Note: the PDK is modified. The flow below ran on ASAP7 with modified .lib files, in which the cells' delays, pin capacitances and power were randomly rescaled. The results are therefore not those of the original ASAP7. The other PDK files (.lef, .gds, wire RC) are unchanged.

### config.mk
export PLATFORM = asap7
export DESIGN_NAME = int_sequencer
export DESIGN_NICKNAME = d
export VERILOG_FILES = /design/src/rtl/int_sequencer.sv
export SDC_FILE = /design/constraint.sdc
export NUM_CORES = 1
export LEC_CHECK = 0
export BC_NLDM_LIB_FILES = /design/modified/asap7sc7p5t_AO_RVT_FF_nldm_211120.lib /design/modified/asap7sc7p5t_INVBUF_RVT_FF_nldm_220122.lib /design/modified/asap7sc7p5t_OA_RVT_FF_nldm_211120.lib /design/modified/asap7sc7p5t_SIMPLE_RVT_FF_nldm_211120.lib /design/modified/asap7sc7p5t_SEQ_RVT_FF_nldm_220123.lib
export BUFFER_PORTS_ARGS = -buffer_cell BUFx4_ASAP7_75t_R
export CAP_MARGIN = 20
export CORE_ASPECT_RATIO = 1.4
export CORE_MARGIN = 1.2
export CORE_UTILIZATION = 35
export CORNER = BC
export DETAILED_ROUTE_END_ITERATION = 8
export GPL_ROUTABILITY_DRIVEN = 0
export GPL_TIMING_DRIVEN = 1
export PLACE_DENSITY = 0.56
export SLEW_MARGIN = 40
export SYNTH_ARGS = -nofsm -noshare
export SYNTH_HDL_FRONTEND = slang
export SYNTH_SLANG_ARGS = --single-unit
### constraint.sdc
# times in ps, capacitances in fF
create_clock -name clk -period 350 [get_ports clk]
set_input_delay 35 -clock clk [delete_from_list [all_inputs] [get_ports clk]]
set_output_delay 35 -clock clk [all_outputs]
set_load 1 [all_outputs]
### src/rtl/int_sequencer.sv
// Interrupt entry/return sequencer: drains, pushes PC/flags, loads vector; RTI pops flags/PC.
// Entry pc_load DRAIN_CYC+6 cycles after acceptance, RTI pc_load 4 cycles after pulse; stall/flush only defer entry.
module int_sequencer #(
  parameter int PC_W      = 32,
  parameter int ADDR_W    = 20,
  parameter int DRAIN_CYC = 3,
  parameter int VEC_ADDR  = 2
) (
  input  logic              clk,
  input  logic              rst,
  input  logic              int_in,
  input  logic              rti_in,
  input  logic              stall_in,
  input  logic              flush_in,
  input  logic [PC_W-1:0]   pc_in,
  input  logic [15:0]       flags_in,
  input  logic [ADDR_W-1:0] sp_in,
  input  logic [15:0]       mem_rdata,
  output logic              mem_rd,
  output logic              mem_wr,
  output logic [ADDR_W-1:0] mem_addr,
  output logic [15:0]       mem_wdata,
  output logic              sp_dec,
  output logic              sp_inc,
  output logic              pc_load,
  output logic [PC_W-1:0]   new_pc,
  output logic              flags_load,
  output logic [15:0]       flags_out,
  output logic              freeze_fetch,
  output logic              int_flush,
  output logic              int_ack,
  output logic              busy
);

  localparam int CNT_W = (DRAIN_CYC > 1) ? $clog2(DRAIN_CYC) : 1;
  localparam logic [ADDR_W-1:0] VEC_HI_A = ADDR_W'(VEC_ADDR);
  localparam logic [ADDR_W-1:0] VEC_LO_A = ADDR_W'(VEC_ADDR + 1);

  typedef enum logic [3:0] {
    IDLE, DRAIN, PUSH_HI, PUSH_LO, PUSH_F, VEC_HI, VEC_LO, VEC_LD,
    POP_F, POP_LO, POP_HI, RET_LD
  } state_t;

  state_t            state, state_nx;
  logic [CNT_W-1:0]  cnt;
  logic              int_q;
  logic              pending;
  logic              accept;
  logic [PC_W-1:0]   pc_sv;
  logic [15:0]       flags_sv;
  logic [15:0]       hi_q;
  logic [15:0]       lo_q;
  logic [15:0]       flags_q;

  // Acceptance clears pending even if a new edge lands in the same cycle: it merges into this entry.
  always_ff @(posedge clk) begin
    if (!rst) begin
      state    <= IDLE;
      cnt      <= '0;
      int_q    <= 1'b0;
      pending  <= 1'b0;
      pc_sv    <= '0;
      flags_sv <= '0;
      hi_q     <= '0;
      lo_q     <= '0;
      flags_q  <= '0;
    end else begin
      state <= state_nx;
      int_q <= int_in;
      if (accept)
        pending <= 1'b0;
      else if (int_in && !int_q)
        pending <= 1'b1;
      if (accept) begin
        pc_sv    <= pc_in;
        flags_sv <= flags_in;
        cnt      <= CNT_W'(DRAIN_CYC - 1);
      end else if (state == DRAIN) begin
        cnt <= cnt - 1'b1;
      end
      // Read data trails mem_rd by one cycle, so each word is latched in the following state.
      case (state)
        VEC_LO: hi_q    <= mem_rdata;
        POP_LO: flags_q <= mem_rdata;
        POP_HI: lo_q    <= mem_rdata;
        default: ;
      endcase
    end
  end

  always_comb begin
    state_nx     = state;
    accept       = 1'b0;
    mem_rd       = 1'b0;
    mem_wr       = 1'b0;
    mem_addr     = '0;
    mem_wdata    = '0;
    sp_dec       = 1'b0;
    sp_inc       = 1'b0;
    pc_load      = 1'b0;
    new_pc       = '0;
    flags_load   = 1'b0;
    freeze_fetch = 1'b0;
    int_flush    = 1'b0;
    int_ack      = 1'b0;
    case (state)
      IDLE: begin
        if (rti_in) begin
          state_nx = POP_F;
        end else if (pending && !stall_in && !flush_in) begin
          accept   = 1'b1;
          state_nx = DRAIN;
        end
      end
      DRAIN: begin
        freeze_fetch = 1'b1;
        int_flush    = 1'b1;
        if (cnt == '0) state_nx = PUSH_HI;
      end
      PUSH_HI, PUSH_LO, PUSH_F: begin
        freeze_fetch = 1'b1;
        int_flush    = 1'b1;
        mem_wr       = 1'b1;
        mem_addr     = sp_in;
        sp_dec       = 1'b1;
        if (state == PUSH_HI) begin
          mem_wdata = 16'(pc_sv >> 16);
          state_nx  = PUSH_LO;
        end else if (state == PUSH_LO) begin
          mem_wdata = pc_sv[15:0];
          state_nx  = PUSH_F;
        end else begin
          mem_wdata = flags_sv;
          state_nx  = VEC_HI;
        end
      end
      VEC_HI: begin
        freeze_fetch = 1'b1;
        int_flush    = 1'b1;
        mem_rd       = 1'b1;
        mem_addr     = VEC_HI_A;
        state_nx     = VEC_LO;
      end
      VEC_LO: begin
        freeze_fetch = 1'b1;
        int_flush    = 1'b1;
        mem_rd       = 1'b1;
        mem_addr     = VEC_LO_A;
        state_nx     = VEC_LD;
      end
      VEC_LD: begin
        freeze_fetch = 1'b1;
        int_flush    = 1'b1;
        pc_load      = 1'b1;
        new_pc       = PC_W'({hi_q, mem_rdata});
        int_ack      = 1'b1;
        state_nx     = IDLE;
      end
      POP_F, POP_LO, POP_HI: begin
        freeze_fetch = 1'b1;
        mem_rd       = 1'b1;
        mem_addr     = sp_in + ADDR_W'(1);
        sp_inc       = 1'b1;
        if (state == POP_F)       state_nx = POP_LO;
        else if (state == POP_LO) state_nx = POP_HI;
        else                      state_nx = RET_LD;
      end
      RET_LD: begin
        freeze_fetch = 1'b1;
        int_flush    = 1'b1;
        flags_load   = 1'b1;
        pc_load      = 1'b1;
        new_pc       = PC_W'({mem_rdata, lo_q});
        state_nx     = IDLE;
      end
      default: state_nx = IDLE;
    endcase
  end

  assign busy      = (state != IDLE);
  assign flags_out = flags_q;

endmodule

### asap7_excerpts/config.mk
# Some lines of asap7/config.mk
# A value set with ?= is a default, which the design's own settings replace.
export DONT_USE_CELLS          = *x1p*_ASAP7* *xp*_ASAP7*
export DONT_USE_CELLS          += SDF* ICG*
export PLACE_DENSITY ?= 0.60
export MIN_ROUTING_LAYER       ?= M2
export MIN_CLK_ROUTING_LAYER   ?= M4
export MAX_ROUTING_LAYER       ?= M7
### asap7_excerpts/tech.lef
# Some lines of asap7/lef/asap7_tech_1x_201209.lef
LAYER M1
  TYPE ROUTING ;
  DIRECTION VERTICAL ;
  PITCH 0.036 ;
  WIDTH 0.018 ;
END M1
LAYER M2
  TYPE ROUTING ;
  DIRECTION HORIZONTAL ;
  WIDTH 0.018 ;
  PITCH 0.045 0.036 ;
END M2
LAYER M3
  TYPE ROUTING ;
  DIRECTION VERTICAL ;
  PITCH 0.036 ;
  WIDTH 0.018 ;
END M3
LAYER M4
  TYPE ROUTING ;
  DIRECTION HORIZONTAL ;
  PITCH 0.048 ;
  WIDTH 0.024 ;
END M4
LAYER M5
  TYPE ROUTING ;
  DIRECTION VERTICAL ;
  PITCH 0.048 ;
  WIDTH 0.024 ;
END M5
LAYER M6
  TYPE ROUTING ;
  DIRECTION HORIZONTAL ;
  PITCH 0.064 ;
  WIDTH 0.032 ;
END M6
LAYER M7
  TYPE ROUTING ;
  DIRECTION VERTICAL ;
  PITCH 0.064 ;
  WIDTH 0.032 ;
  TYPE ROUTING ;
  DIRECTION VERTICAL ;
END M7
# Some lines of asap7/lef/asap7sc7p5t_28_R_1x_220121a.lef
SITE asap7sc7p5t
  CLASS CORE ;
  SIZE 0.054 BY 0.270 ;
END asap7sc7p5t
### asap7_excerpts/setRC.tcl
# Some lines of asap7/setRC.tcl
# Resistance in kohm and capacitance in fF, per um of wire. Final timing uses extracted values instead.
set_layer_rc -layer M2 -resistance 4.62311E-02 -capacitance 1.84542E-01
set_layer_rc -layer M3 -resistance 3.63251E-02 -capacitance 1.53955E-01
set_layer_rc -layer M4 -resistance 2.03083E-02 -capacitance 1.89434E-01
set_layer_rc -layer M5 -resistance 1.93005E-02 -capacitance 1.71593E-01
set_layer_rc -layer M6 -resistance 1.18619E-02 -capacitance 1.76146E-01
set_layer_rc -layer M7 -resistance 1.25311E-02 -capacitance 1.47030E-01
set_wire_rc -signal -resistance 3.23151E-02 -capacitance 1.73323E-01
set_wire_rc -clock -resistance 5.13971E-02 -capacitance 1.44549E-01
### asap7_excerpts/modified/cells.lib
/* Modified .lib (not the original ASAP7 values) */
/* Excerpt of the modified library that the flow read. Cells: for some kinds of gate, the type with
   the most total area after synthesis of the first run. Some cells of the worst setup path after
   synthesis of the first run are included. Delay tables are given for some arcs of that path, cut
   to the rows and columns near its slews and loads. Further tables are examples, with their first
   few index points only. All files have the units and conditions of the first. Everything else is
   left out. */
/* /design/modified/asap7sc7p5t_AO_RVT_FF_nldm_211120.lib (modified) */
library (asap7sc7p5t_AO_RVT_FF_nldm_211120) {
  delay_model : table_lookup;
  capacitive_load_unit (1,ff);
  leakage_power_unit : "1pW";
  time_unit : "1ps";
  voltage_unit : "1V";
  nom_voltage : 0.77;
  lu_table_template (delay_template_7x7_x1) {
    variable_1 : input_net_transition;
    variable_2 : total_output_net_capacitance;
  }
  cell (AO32x1_ASAP7_75t_R) {
    area : 0.11664;
    leakage_power () {
      value : 45.3876;
    }
    pin (Y) {
      direction : output;
      function : "(A1 * A2 * A3) + (B1 * B2)";
      max_capacitance : 46.08;
      timing () {
        related_pin : "A1";
        timing_sense : positive_unate;
        timing_type : combinational;
        cell_rise (delay_template_7x7_x1) {
          index_1 ("5, 10, 20");
          index_2 ("0.72, 1.44, 2.88");
          values ( \
            "21.7226, 25.1893, 31.0947", \
            "23.4766, 26.9357, 32.8514", \
            "27.003, 30.4561, 36.381" \
          );
        }
      }
    }
    pin (A1) {
      direction : input;
      capacitance : 0.572611;
    }
    pin (A2) {
      direction : input;
      capacitance : 0.483829;
    }
    pin (A3) {
      direction : input;
      capacitance : 0.532971;
    }
    pin (B1) {
      direction : input;
      capacitance : 0.500486;
    }
    pin (B2) {
      direction : input;
      capacitance : 0.456382;
    }
  }
}
/* /design/modified/asap7sc7p5t_INVBUF_RVT_FF_nldm_220122.lib (modified) */
library (asap7sc7p5t_INVBUF_RVT_FF_nldm_211120) {
  lu_table_template (delay_template_7x7_x1) {
    variable_1 : input_net_transition;
    variable_2 : total_output_net_capacitance;
  }
  cell (BUFx2_ASAP7_75t_R) {
    area : 0.0729;
    leakage_power () {
      value : 32.1821;
    }
    pin (Y) {
      direction : output;
      function : "A";
      max_capacitance : 92.16;
    }
    pin (A) {
      direction : input;
      capacitance : 0.467404;
    }
  }
  cell (BUFx3_ASAP7_75t_R) {
    area : 0.08748;
    pin (Y) {
      direction : output;
      function : "A";
      max_capacitance : 92.16;
      timing () {
        related_pin : "A";
        timing_sense : positive_unate;
        timing_type : combinational;
        cell_rise (delay_template_7x7_x1) {
          index_1 ("10, 20, 40");
          index_2 ("5.76, 11.52");
          values ( \
            "25.9667, 33.7681", \
            "29.9798, 37.718", \
            "35.3689, 43.2428" \
          );
        }
      }
    }
    pin (A) {
      direction : input;
      capacitance : 0.561746;
    }
  }
  cell (INVx1_ASAP7_75t_R) {
    area : 0.04374;
    leakage_power () {
      value : 17.2866;
    }
    pin (Y) {
      direction : output;
      function : "!A";
      max_capacitance : 46.08;
    }
    pin (A) {
      direction : input;
      capacitance : 0.738413;
    }
  }
  cell (INVx2_ASAP7_75t_R) {
    area : 0.05832;
    pin (Y) {
      direction : output;
      function : "!A";
      max_capacitance : 92.16;
      timing () {
        related_pin : "A";
        timing_sense : negative_unate;
        timing_type : combinational;
        cell_rise (delay_template_7x7_x1) {
          index_1 ("10, 20, 40");
          index_2 ("2.88, 5.76, 11.52");
          values ( \
            "9.63808, 13.9334, 22.5592", \
            "12.7271, 17.898, 26.5199", \
            "16.8947, 23.9109, 34.288" \
          );
        }
      }
    }
    pin (A) {
      direction : input;
      capacitance : 1.42609;
    }
  }
}
/* /design/modified/asap7sc7p5t_OA_RVT_FF_nldm_211120.lib (modified) */
library (asap7sc7p5t_OA_RVT_FF_nldm_211120) {
  lu_table_template (delay_template_7x7_x1) {
    variable_1 : input_net_transition;
    variable_2 : total_output_net_capacitance;
  }
  power_lut_template (power_template_7x7_x1) {
    variable_1 : input_transition_time;
    variable_2 : total_output_net_capacitance;
  }
  cell (OA211x2_ASAP7_75t_R) {
    area : 0.11664;
    leakage_power () {
      value : 38.4545;
    }
    pin (Y) {
      direction : output;
      function : "(A1 * B * C) + (A2 * B * C)";
      max_capacitance : 92.16;
      internal_power () {
        related_pin : "C";
        when : "(!A1 * A2 * B)";
        rise_power (power_template_7x7_x1) {
          index_1 ("5, 10, 20");
          index_2 ("1.44, 2.88");
          values ( \
            "0.253965, 0.260604", \
            "0.251609, 0.258024", \
            "0.248686, 0.254105" \
          );
        }
      }
    }
    pin (A1) {
      direction : input;
      capacitance : 0.649399;
    }
    pin (A2) {
      direction : input;
      capacitance : 0.684503;
    }
    pin (B) {
      direction : input;
      capacitance : 0.52442;
    }
    pin (C) {
      direction : input;
      capacitance : 0.536713;
    }
  }
  cell (OA21x2_ASAP7_75t_R) {
    area : 0.10206;
    pin (Y) {
      direction : output;
      function : "(A1 * B) + (A2 * B)";
      max_capacitance : 92.16;
      timing () {
        related_pin : "A2";
        timing_sense : positive_unate;
        timing_type : combinational;
        cell_rise (delay_template_7x7_x1) {
          index_1 ("10, 20");
          index_2 ("1.44, 2.88");
          values ( \
            "16.9245, 19.5142", \
            "19.7052, 22.2882" \
          );
        }
      }
    }
    pin (A1) {
      direction : input;
      capacitance : 0.742028;
    }
    pin (A2) {
      direction : input;
      capacitance : 0.778188;
    }
    pin (B) {
      direction : input;
      capacitance : 0.763585;
    }
  }
}
/* /design/modified/asap7sc7p5t_SIMPLE_RVT_FF_nldm_211120.lib (modified) */
library (asap7sc7p5t_SIMPLE_RVT_FF_nldm_250407) {
  lu_table_template (delay_template_7x7) {
    variable_1 : input_net_transition;
    variable_2 : total_output_net_capacitance;
  }
  power_lut_template (power_template_7x7) {
    variable_1 : input_transition_time;
    variable_2 : total_output_net_capacitance;
  }
  cell (AND3x1_ASAP7_75t_R) {
    area : 0.08748;
    cell_leakage_power : 36.7549;
    leakage_power () {
      value : 36.7549;
    }
    pin (Y) {
      direction : output;
      function : "(A * B * C)";
      max_capacitance : 46.08;
    }
    pin (A) {
      direction : input;
      capacitance : 0.633722;
    }
    pin (B) {
      direction : input;
      capacitance : 0.594074;
    }
    pin (C) {
      direction : input;
      capacitance : 0.626054;
    }
  }
  cell (AND4x1_ASAP7_75t_R) {
    area : 0.10206;
    pin (Y) {
      direction : output;
      function : "(A * B * C * D)";
      max_capacitance : 46.08;
      timing () {
        related_pin : "C";
        timing_sense : positive_unate;
        timing_type : combinational;
        cell_rise (delay_template_7x7) {
          index_1 ("20, 40");
          index_2 ("0.72, 1.44, 2.88");
          values ( \
            "35.1246, 39.4458, 46.6906", \
            "38.4225, 42.8823, 50.2891" \
          );
        }
      }
    }
    pin (A) {
      direction : input;
      capacitance : 0.637862;
    }
    pin (B) {
      direction : input;
      capacitance : 0.595443;
    }
    pin (C) {
      direction : input;
      capacitance : 0.593748;
    }
    pin (D) {
      direction : input;
      capacitance : 0.611154;
    }
  }
  cell (NAND2x1_ASAP7_75t_R) {
    area : 0.08748;
    cell_leakage_power : 46.0044;
    leakage_power () {
      value : 46.0044;
    }
    pin (Y) {
      direction : output;
      function : "(!A) + (!B)";
      max_capacitance : 46.08;
      timing () {
        related_pin : "A";
        timing_sense : negative_unate;
        timing_type : combinational;
        cell_rise (delay_template_7x7) {
          index_1 ("5, 10");
          index_2 ("0.72, 1.44");
          values ( \
            "11.1671, 14.0504", \
            "13.5273, 16.4278" \
          );
        }
      }
      internal_power () {
        related_pin : "B";
        rise_power (power_template_7x7) {
          index_1 ("5, 10, 20");
          index_2 ("0.72, 1.44, 2.88");
          values ( \
            "0.445466, 0.487039, 0.525076", \
            "0.406292, 0.44236, 0.484312", \
            "0.392442, 0.414019, 0.442967" \
          );
        }
      }
    }
    pin (A) {
      direction : input;
      capacitance : 0.917133;
    }
    pin (B) {
      direction : input;
      capacitance : 0.918467;
    }
  }
  cell (NOR2x1_ASAP7_75t_R) {
    area : 0.08748;
    cell_leakage_power : 23.3952;
    leakage_power () {
      value : 23.3952;
    }
    pin (Y) {
      direction : output;
      function : "(!A * !B)";
      max_capacitance : 46.08;
      timing () {
        related_pin : "A";
        timing_sense : negative_unate;
        timing_type : combinational;
        cell_fall (delay_template_7x7) {
          index_1 ("10, 20, 40");
          index_2 ("2.88, 5.76, 11.52");
          values ( \
            "16.7635, 25.0376, 41.3901", \
            "20.5984, 28.9231, 45.2958", \
            "26.6529, 36.5603, 53.2058" \
          );
        }
      }
    }
    pin (A) {
      direction : input;
      capacitance : 0.958707;
    }
    pin (B) {
      direction : input;
      capacitance : 0.971687;
    }
  }
  cell (OR2x2_ASAP7_75t_R) {
    area : 0.08748;
    cell_leakage_power : 39.5156;
    leakage_power () {
      value : 39.5156;
    }
    pin (Y) {
      direction : output;
      function : "(A) + (B)";
      max_capacitance : 92.16;
    }
    pin (A) {
      direction : input;
      capacitance : 0.488001;
    }
    pin (B) {
      direction : input;
      capacitance : 0.486236;
    }
  }
  cell (OR3x1_ASAP7_75t_R) {
    area : 0.08748;
    pin (Y) {
      direction : output;
      function : "(A) + (B) + (C)";
      max_capacitance : 46.08;
      timing () {
        related_pin : "C";
        timing_sense : positive_unate;
        timing_type : combinational;
        cell_fall (delay_template_7x7) {
          index_1 ("20, 40");
          index_2 ("2.88, 5.76, 11.52");
          values ( \
            "44.599, 55.9102, 76.8534", \
            "48.8194, 60.2904, 81.3135" \
          );
        }
      }
    }
    pin (A) {
      direction : input;
      capacitance : 0.555641;
    }
    pin (B) {
      direction : input;
      capacitance : 0.521209;
    }
    pin (C) {
      direction : input;
      capacitance : 0.549328;
    }
  }
  cell (XOR2x2_ASAP7_75t_R) {
    area : 0.16038;
    cell_leakage_power : 102.518;
    leakage_power () {
      value : 102.518;
    }
    pin (Y) {
      direction : output;
      function : "(A * !B) + (!A * B)";
      max_capacitance : 92.16;
      timing () {
        related_pin : "A";
        timing_sense : non_unate;
        timing_type : combinational;
        cell_rise (delay_template_7x7) {
          index_1 ("5, 10");
          index_2 ("1.44, 2.88, 5.76");
          values ( \
            "35.9105, 39.9295, 46.771", \
            "38.1916, 42.217, 49.0572" \
          );
        }
      }
    }
    pin (A) {
      direction : input;
      capacitance : 0.965951;
    }
    pin (B) {
      direction : input;
      capacitance : 1.04929;
    }
  }
}
/* /design/modified/asap7sc7p5t_SEQ_RVT_FF_nldm_220123.lib (modified) */
library (asap7sc7p5t_SEQ_RVT_FF_nldm_220123) {
  lu_table_template (delay_template_7x7) {
    variable_1 : input_net_transition;
    variable_2 : total_output_net_capacitance;
  }
  power_lut_template (passive_power_template_7x1) {
    variable_1 : input_transition_time;
  }
  cell (DFFHQNx1_ASAP7_75t_R) {
    area : 0.2916;
    leakage_power () {
      value : 67.8141;
    }
    pin (QN) {
      direction : output;
      function : "IQN";
      max_capacitance : 46.08;
      timing () {
        related_pin : "CLK";
        timing_sense : non_unate;
        timing_type : rising_edge;
        cell_rise (delay_template_7x7) {
          index_1 ("5, 10, 20");
          index_2 ("0.72, 1.44");
          values ( \
            "54.0078, 59.3379", \
            "56.5245, 61.7909", \
            "60.6267, 65.96" \
          );
        }
      }
    }
    pin (CLK) {
      direction : input;
      capacitance : 0.490689;
      internal_power () {
        when : "(!D * !QN)";
        fall_power (passive_power_template_7x1) {
          index_1 ("5, 10, 20");
          values ( \
            "1.1606, 1.15123, 1.1429" \
          );
        }
      }
    }
    pin (D) {
      direction : input;
      capacitance : 0.584069;
    }
    ff (IQN,IQNN) {
      clocked_on : "CLK";
      next_state : "!D";
    }
  }
}
The following results are with the modified .lib, not the original.
Cells and area after synthesis of the first run, for the excerpt's cell types --
Instances and area:
- DFFHQNx1 | number 104, area 30.326 um2
- OA211x2 | number 118, area 13.764 um2
- NAND2x1 | number 107, area 9.360 um2
- AO32x1 | number 32, area 3.732 um2
- BUFx2 | number 46, area 3.353 um2
- INVx1 | number 68, area 2.974 um2
- OR2x2 | number 20, area 1.750 um2
- AND3x1 | number 18, area 1.575 um2
- AND4x1 | number 11, area 1.123 um2
- NOR2x1 | number 9, area 0.787 um2
- OA21x2 | number 7, area 0.714 um2
- BUFx3 | number 6, area 0.525 um2
- OR3x1 | number 6, area 0.525 um2
- XOR2x2 | number 3, area 0.481 um2
- INVx2 | number 2, area 0.117 um2
- types not in the excerpt (19) | number 81, area 10.235 um2
- all cells | number 638, area 81.342 um2

Worst setup path after synthesis of the first run, arc by arc --
Ideal clock, no wire load.
Start of the path: kind register -> output, clock arrival at the launching flip-flop 0.0 ps
Arcs:
- DFFHQNx1 | arc CLK to QN, edge in and out rise to rise, input slew 0.0 ps, load capacitance 0.88 fF, cell delay 52.7 ps
- BUFx4f | arc A to Y, edge in and out rise to rise, input slew 21.9 ps, load capacitance 7.54 fF, cell delay 30.0 ps
- NOR2x1 | arc A to Y, edge in and out rise to fall, input slew 21.6 ps, load capacitance 3.43 fF, cell delay 22.7 ps
- OR3x1 | arc C to Y, edge in and out fall to fall, input slew 28.7 ps, load capacitance 3.95 fF, cell delay 50.7 ps
- INVx2 | arc A to Y, edge in and out fall to rise, input slew 37.1 ps, load capacitance 4.68 fF, cell delay 20.5 ps
- BUFx3 | arc A to Y, edge in and out rise to rise, input slew 25.3 ps, load capacitance 7.58 fF, cell delay 33.9 ps
- AND4x1 | arc C to Y, edge in and out rise to rise, input slew 27.3 ps, load capacitance 0.78 fF, cell delay 36.7 ps
- OA21x2 | arc A2 to Y, edge in and out rise to rise, input slew 16.6 ps, load capacitance 1.00 fF, cell delay 18.0 ps
End of the path: arrival time 265.1 ps, data required time 315.0 ps, path slack 49.9 ps

The following results are with the modified .lib, not the original.
==> results.cfg, run 1 <==
[critical_path]
cp_top_family = simple AND/OR/NAND/NOR gates
endpoint_kind = output pin
crit_type = reg2out
crit_path_max_fanout = 7
cpMaxStageDelayCell = DFFHQNx2
critPathMaxStageDelay_ps = 80
critPathBufInv = 3
start_kind = register
critPathArrivalTime_ps = 352
required_ps = 315
cp_cell_sequence = BUFx3 > OR3x1 > INVx2 > AND4x1 > AND3x1 > AO21x1 > BUFx4f

[synthesis]
yosys_warnings = 1
synth_fp_nets = 728
yosysTopAreaCell = DFFHQNx1
netlist_instances = 638
ys.flop_type = DFFHQNx1
synth_area_leaders = DFFHQNx1 37%, OA211x2 17%, NAND2x1 12%
synth_cell_types = 34
async_reset_ff_share_pct = 0
ys_seq_elements = 104
syn_area_sq_um = 81.34
synth_most_common_cell = OA211x2
synth_common_cells = 118 x OA211x2, 107 x NAND2x1, 104 x DFFHQNx1
seq_area_frac_synth_pct = 37.28
yosysTopAreaCellShare_pct = 37.28
synth_area_per_cell_sq_um = 0.1275

[final_layout]
final_cell_area_sq_um = 117.2
fillerInstances = 1151
fin_nets = 1039
multi_input_area_sq_um = 43.29
layout-drive-gt1-share_pct = 58.55
antenna_cells = 0
final-seq-area_sq_um = 30.37
synthToLayoutAreaGrowth_pct = 44.13

[power_and_ir_drop]
vdd_drop_max_mv = 3.691
power_uw = 1653
powerDensity_nw_per_um2 = 14100
leakage_uw = 0.03564

[floorplanning]
die-width_um = 15.28
die_height_um = 20.44
start_util_pct = 35.67
rows = 66
die-area_sq_um = 312.4
ios = 184
core_sq_um = 228.1

[sta]
finalCriticalPeriod_ps = 387.5
max_freq_mhz = 2581
final-setup-viol-count = 69
worst_pin_slew_ps = 145.5
drv_slew = 0
hold_viol = 0
rsz0062_at_grt = true
finalCritPeriodShare_pct = 110.7
maxSlewHeadroom_pct = 54.53
tns_ps = -1379
skew_ps = 5.439
fin_ws_ps = -37.47

[routing]
via_per_inst = 6.724
post-route-drc-count = 0
wirelength_um = 2367
ant_nets = 0
wire_per_inst_um = 2.182
drtPass1Iterations = 4
drt_iter0_markers = 186
vias = 7296

[grt]
grt_usage_pct = 8.855
grt_max_degree = 56
grt_overflow = 0
grt_pass1_vias = 6932
grt_pass1_wl_um = 3522

[hold_path]
hold_class = in2reg

[clock_tree]
clkSinkCount = 104
cts_buffers = 9
clk_latency_ps = 74
clk_root_buffer_cell = BUFx4
clkSlewWorstSetupHoldPaths_ps = 33
cts.htree.levels = 3
clock_path_buffers = 2
cts_tree = built

[placed_design]
place_area_sq_um = 100.7
hpwlAfterDp_um = 1580
numPortBuffers = 183

[outcome]
violations = setup timing
status = finished with violations

[run]
cap_violations = 0
==> area by class of cell <==
type | instances | area share [%]
clock inverters | 5 | 0.3607
repair buffers | 360 | 29.78
inverters | 70 | 2.686
multi-input cells | 404 | 36.92
clock buffers | 10 | 1.057
well taps | 132 | 3.283
flip-flops and latches | 104 | 25.90
==> metrics by stage <==
step                std cells  utilization [%]  setup slack, ps  hold slack (ps)
detailed placement        911            44.14            5.762            66.31
CTS                      1051            50.10           -39.81           0.2902
floorplan                 638                -            49.93            37.62
global placement          911            44.14            11.42            65.95
finish                   1085            51.41           -37.47            3.977
global route             1085            51.41           -50.83          0.01499
==> final timing paths <==
path | depth (start not counted) | start | to | slack, ps
worst min-delay path | 3 | pc_in[24] | pc_sv[24] | 4
worst min register to register | 2 | int_q | pending | 79
worst max register to register | 8 | state[1] | flags_sv[10] | 11
worst max-delay path | 7 | state[3] | mem_addr[12] | -37
==> worst min-delay path: cells and delay by family <==
family	cells	cell delay [ps]
buffers and inverters	2	41
AO/OA/AOI/OAI	1	22
==> registers in the layout, summed over array words and instances (netlist names) <==
name and flops:
pc_sv 32, lo_q 16, int_q 1, state 4, hi_q 16, pending 1
cnt 2, flags_sv 16, flags_out 16
==> layer usage <==
metal  up-vias  wire length [um]  part of all wire (%)  track usage, %
M1        2880                 -                     -               -
M2        3897               822                    35           17.49
M3         406              1249                    53           19.62
M4         109               191                   8.1           2.718
M5           2               101                   4.3           2.891
M6           2                 0                     0               0
M7           -                 1                 0.042               0
==> where the power goes <==
group          leakage, uW  internal (uW)  switching (uW)
registers          0.00776            762            13.9
logic               0.0273            389             179
clock network     0.000538            155             153
==> placed cells by master, fill, tap and decap left out, drive strengths merged, types with 12 or more instances in the layout <==
| cell type | count |
|---|---|
| AO32 | 32 |
| AOI211 | 16 |
| AND4 | 13 |
| BUF | 370 |
| DFFHQN | 104 |
| AND3 | 19 |
| OA211 | 118 |
| NAND2 | 109 |
| AO21 | 21 |
| INV | 75 |
| AND2 | 12 |
| OR2 | 20 |
==> cell families (layout without fill, tap and decap cells) <==
logic type | after synthesis | after routing | synth area share (%)
AOI/OAI and AO/OA | 205 | 205 | 29.81
xor gates and xnor gates | 5 | 5 | 0.9858
and+or+nand+nor | 191 | 194 | 21.31
DFF | 104 | 104 | 37.28
buffers and inverters | 133 | 445 | 10.61
==> repair_timing <==
action	CTS	global route
gates resized for setup	72	13
setup endpoints to repair	73	106
setup buffers	26	10
hold buffers	90	25
hold endpoints to repair	98	30
pin swaps	13	10
cloned	9	1
Power figures use the tool's default switching activity.
==> inputs of run 2 (changes only) <==
--- a/config.mk
+++ b/config.mk
@@ -16,6 +16,7 @@
 export GPL_ROUTABILITY_DRIVEN = 0
 export GPL_TIMING_DRIVEN = 1
 export PLACE_DENSITY = 0.56
+export SKIP_CTS_REPAIR_TIMING = 1
 export SLEW_MARGIN = 40
 export SYNTH_ARGS = -nofsm -noshare
 export SYNTH_HDL_FRONTEND = slang
The following results are with the modified .lib, not the original.
==> run 2 against run 1 <==
The run still ends with setup timing unresolved. Sequential power barely moved. Largest power group unchanged. Design area increased by 2.1%. Maximum frequency decreased by 2.0%. First-iteration DRC count increased by 2.2%. Setup slack worse by 7.8 ps. Power rose by 1.0%. Highest routed layer is now M5. Die area unchanged. Wire length barely moved.
==> results.cfg, run 2 (same netlist as run 1, synthesis figures left out) <==
[critical_path]
endpoint_kind = output pin
critPathBufInv = 3
cp_cell_sequence = BUFx3 > OR3x2 > INVx2 > AND4x1 > AND3x1 > AO21x1 > BUFx4f
required_ps = 315
critPathMaxStageDelay_ps = 85
crit_path_max_fanout = 6
critPathArrivalTime_ps = 360
crit_type = reg2out
cp_top_family = simple AND/OR/NAND/NOR gates
start_kind = register
cpMaxStageDelayCell = DFFHQNx2

[final_layout]
largest-register = pc_sv
layout-drive-gt1-share_pct = 59.27
fillerInstances = 1166
mostFrequentLayoutCell = BUFx4
largest_register_ffs = 32
multi_input_area_sq_um = 43.73
layout_common_cells = 137 x BUFx4, 118 x OA211x2, 115 x BUFx2
antenna_cells = 0
final-seq-area_sq_um = 30.38
fin_nets = 1046
synthToLayoutAreaGrowth_pct = 47.16

[clock_tree]
clkSlewWorstSetupHoldPaths_ps = 33
clk_latency_ps = 74
cts_buffers = 9
clock_path_buffers = 2
clkSinkCount = 104
clk_root_buffer_cell = BUFx4
cts_tree = built
cts.htree.levels = 3

[grt]
grt_max_degree = 56
use_m2_pct = 16.68
grt_overflow = 0
use_m3_pct = 16.89
grt_pass1_wl_um = 3222
grt-busiest-layer = M3
globalRoutem4Util_pct = 2.603
grt_usage_pct = 8.104
grt_pass1_vias = 6245

[power_and_ir_drop]
power_uw = 1670
vdd_drop_max_mv = 3.527
swShare_pct = 21.00
cellInternalPower_uw = 1319
powerDensity_nw_per_um2 = 13950
power.switching_uw = 350.6
pwr-share-seq_pct = 46.6
leakage_uw = 0.03730
clkPwrFrac_pct = 18.5
combPwrFrac_pct = 34.9

[run]
cap_violations = 0

[sta]
max_freq_mhz = 2530
maxSlewHeadroom_pct = 61.45
hold_viol = 0
skew_ps = 4.917
finalCritPeriodShare_pct = 112.9
tns_ps = -1941
fin_ws_ps = -45.32
rsz0062_at_grt = true
finalCriticalPeriod_ps = 395.3
holdWs_ps = 3.718
worst_pin_slew_ps = 123.4
drv_slew = 0
final-setup-viol-count = 70

[hold_path]
hold_class = in2reg

[routing]
drt_iter0_markers = 190
wire_per_inst_um = 2.168
via_per_inst = 6.724
drtPass1Iterations = 4
wirelength_um = 2368
ant_nets = 0
vias = 7343
post-route-drc-count = 0

[floorplanning]
rows = 66
ios = 184
die-area_sq_um = 312.4
start_util_pct = 35.67
core_sq_um = 228.1
die-width_um = 15.28
die_height_um = 20.44

[placed_design]
hpwlAfterDp_um = 1580
numPortBuffers = 183

[outcome]
violations = setup timing
status = finished with violations
## run 2: cell types whose count changed in the layout (fill, tap and decap cells not counted), moves of 2 or more
cell,previous run,this run
AND3x4,1,3
INVx4,0,2
BUFx4,177,137
BUFx4f,13,48
AO22x1,2,0
AO22x2,0,2
INVx3,4,2
AND2x4,3,5
BUFx3,31,33
BUFx12f,3,8
BUFx6f,30,33
## run 2: worst paths after layout
path / start / endpoint / slack, ps / cells after the start
setup / recovery: state[3] / mem_addr[12] / -45 / 7
hold / removal: pc_in[24] / pc_sv[24] / 4 / 3
setup reg to reg: state[2] / flags_sv[4] / 10 / 8
hold reg to reg: int_q / pending / 79 / 2
## run 2: layer usage
layer  vias to the layer above  wire (um)
M7                           -          0
M6                           0          0
M5                           0         97
M4                         115        204
M3                         414       1256
M2                        3919        809
M1                        2895          -
## run 2: through the flow
stage,util [%],cell area [sq um],cells,setup WS [ps]
global route,52.49,119.7,1092,-56.93
global placement,44.14,100.7,911,11.42
detailed placement,44.14,100.7,911,5.762
finish,52.49,119.7,1092,-45.32
CTS,44.87,102.3,926,-84.11
floorplan,-,81.34,638,49.93
## run 2: worst reg2reg max path, stage delays in order, from the launching register on
cell      delay, ps
DFFHQNx2         83
BUFx6f           27
BUFx3            21
NAND2x2          11
OR2x2            33
OR3x4            62
BUFx6f           41
NAND2x1          31
OA211x2          23
## run 2: cell type report
cell class	count	share of cell area, %
clock inverters	5	0.3532
well taps	132	3.216
multi-input cells	405	36.53
clock buffers	10	1.035
flip-flops and latches	104	25.38
repair buffers	365	30.78
repair inverters	1	0.04872
inverters	70	2.655
## run 2: power by group through the flow
stage	clock (uW)	combinational (uW)	sequential, uW
2_1_floorplan	0	272	800
3_3_place_gp	0	418	805
3_5_place_dp	0	419	806
4_1_cts	313	420	777
5_1_grt	325	601	779
6_report	309	583	777
==> inputs of run 3 (changes only) <==
--- a/config.mk
+++ b/config.mk
@@ -15,6 +15,7 @@
 export DETAILED_ROUTE_END_ITERATION = 8
 export GPL_ROUTABILITY_DRIVEN = 0
 export GPL_TIMING_DRIVEN = 1
+export MAX_ROUTING_LAYER = M5
 export PLACE_DENSITY = 0.56
 export SKIP_CTS_REPAIR_TIMING = 1
 export SLEW_MARGIN = 40
The following results are with the modified .lib, not the original.
==> run 3 against run 2 <==
Clock power grew 8.7%. Sequential share of layout area grew 0.55 points. Flip-flop and latch count is the same. Sequential power is essentially flat. Largest cell class unchanged. Design area shrank 2.1%. Critical path type unchanged. The flow still finishes with violations (setup timing). Global-route usage grew 2.4 points. Final cell count shrank 0.82%. Count of clock-buffer cells in the layout grew 1. Register-to-register slack lost 13 ps.
==> results.cfg, run 3 (same netlist as run 1, synthesis figures left out) <==
[outcome]
status = finished with violations
violations = setup timing

[power_and_ir_drop]
cellInternalPower_uw = 1314
power.switching_uw = 349.5
powerDensity_nw_per_um2 = 14200
clkPwrFrac_pct = 20.2
swShare_pct = 21.01
vdd_drop_max_mv = 4.404
pwr-share-seq_pct = 46.7
leakage_uw = 0.03548
combPwrFrac_pct = 33.1
power_uw = 1663

[routing]
vias = 7122
via_per_inst = 6.576
routed-wl-m4_um = 195
drt_iter0_markers = 215
post-route-drc-count = 0
wire_per_inst_um = 2.087
dr_wl_m3_um = 1147
wirelength_um = 2260
drtPass1Iterations = 6
m2_length_um = 807
ant_nets = 0

[grt]
grt_overflow = 0
grt_pass1_vias = 6249
grt_pass1_wl_um = 3227
grt_max_degree = 56
grt_usage_pct = 10.54

[final_layout]
layout-drive-gt1-share_pct = 58.25
synthToLayoutAreaGrowth_pct = 44.04
post-route-util_pct = 51.37
fin_nets = 1036
mostFrequentLayoutCell = BUFx4
layout_common_cells = 152 x BUFx4, 119 x BUFx2, 118 x OA211x2
largest_register_ffs = 32
largest-register = pc_sv
antenna_cells = 0
final_cell_count_no_fill = 1083

[clock_tree]
clkSlewWorstSetupHoldPaths_ps = 33
cts_buffers = 9
cts_tree = built
clkSinkCount = 104
clk_root_buffer_cell = BUFx4
clk_latency_ps = 75
clock_path_buffers = 2
cts.htree.levels = 3

[floorplanning]
start_util_pct = 35.67
core_sq_um = 228.1
die-width_um = 15.28
die-area_sq_um = 312.4
die_height_um = 20.44
rows = 66
ios = 184

[critical_path]
reg2reg_slack_ps = -4
r2r_cells = 9
start_kind = register
crit_type = reg2out
endpoint_kind = output pin
r2r_end = pc_sv[17]
critPathArrivalTime_ps = 362
crit_path_max_fanout = 5
rr_startpoint = state[3]
required_ps = 315

[sta]
maxSlewHeadroom_pct = 59.20
finalCriticalPeriod_ps = 396.8
finalCritPeriodShare_pct = 113.4
fin_ws_ps = -46.76
max_freq_mhz = 2520
skew_ps = 5.965
rsz0062_at_grt = true
hold_viol = 0
tns_ps = -2365
worst_pin_slew_ps = 130.6
final-setup-viol-count = 78
drv_slew = 0

[placed_design]
hpwlAfterDp_um = 1558
numPortBuffers = 183
place_inst = 911

[hold_path]
hold_depth = 3
min_to = pc_sv[2]
hold_class = in2reg
min_from = pc_in[2]

[run]
cap_violations = 0
-- run 3: cell types whose count changed in the layout (fill, tap and decap cells not counted), sizes merged --
| cell | delta |
|---|---|
| BUF | -5 |
| AND2 | -4 |
-- run 3: cell type report --
cell class	instances	area [sq um]
clock buffer	11	1.385
clock inverter	5	0.4957
fill	1164	110.9
inverter	70	3.106
multi-input combinational	401	42.97
sequential	104	30.38
tap	132	3.849
timing repair buffer	359	34.93
timing repair inverter	1	0.04374
-- run 3: worst max-delay path by stage --
stage / from / slack, ps / endpoint
3_5_place_dp: sp_in[0] / 15 / mem_addr[19]
4_1_cts: state[0] / -72 / mem_addr[12]
2_1_floorplan: state[0] / 50 / mem_addr[6]
3_3_place_gp: sp_in[0] / 18 / mem_addr[19]
5_1_grt: state[3] / -60 / mem_addr[12]
6_report: state[3] / -47 / mem_addr[12]
-- run 3: worst max-delay path, cell delays in order, from the launching register on --
cell,delay [ps]
DFFHQNx2,85
BUFx3,31
OR3x2,45
INVx2,17
AND4x1,39
AND3x1,31
AO21x1,19
BUFx4f,20
-- run 3: per-layer routing --
layer,share of wire [%],track usage (%)
M7,0,-
M5,4.9,2.957
M2,36,16.82
M3,51,16.62
M4,8.6,2.986
M6,0,-
-- run 3: through the flow --
step           hold WS [ps]  setup WS, ps  area [sq um]
3_5_place_dp          66.27         15.19         100.7
2_1_floorplan         37.62         49.93         81.34
5_1_grt             -0.3939        -59.93         117.2
6_report              3.599        -46.76         117.2
4_1_cts              -21.25        -71.70         102.6
3_3_place_gp          66.00         17.79         100.7
-- run 3: power by group through the flow --
| stage | Clock (uW) | Sequential [uW] | Combinational (uW) |
|---|---|---|---|
| after global routing | 352 | 779 | 568 |
| after floorplan | 0 | 800 | 272 |
| after CTS | 339 | 777 | 422 |
| after detailed placement | 0 | 805 | 421 |
| final | 336 | 777 | 550 |
| after global placement | 0 | 805 | 419 |
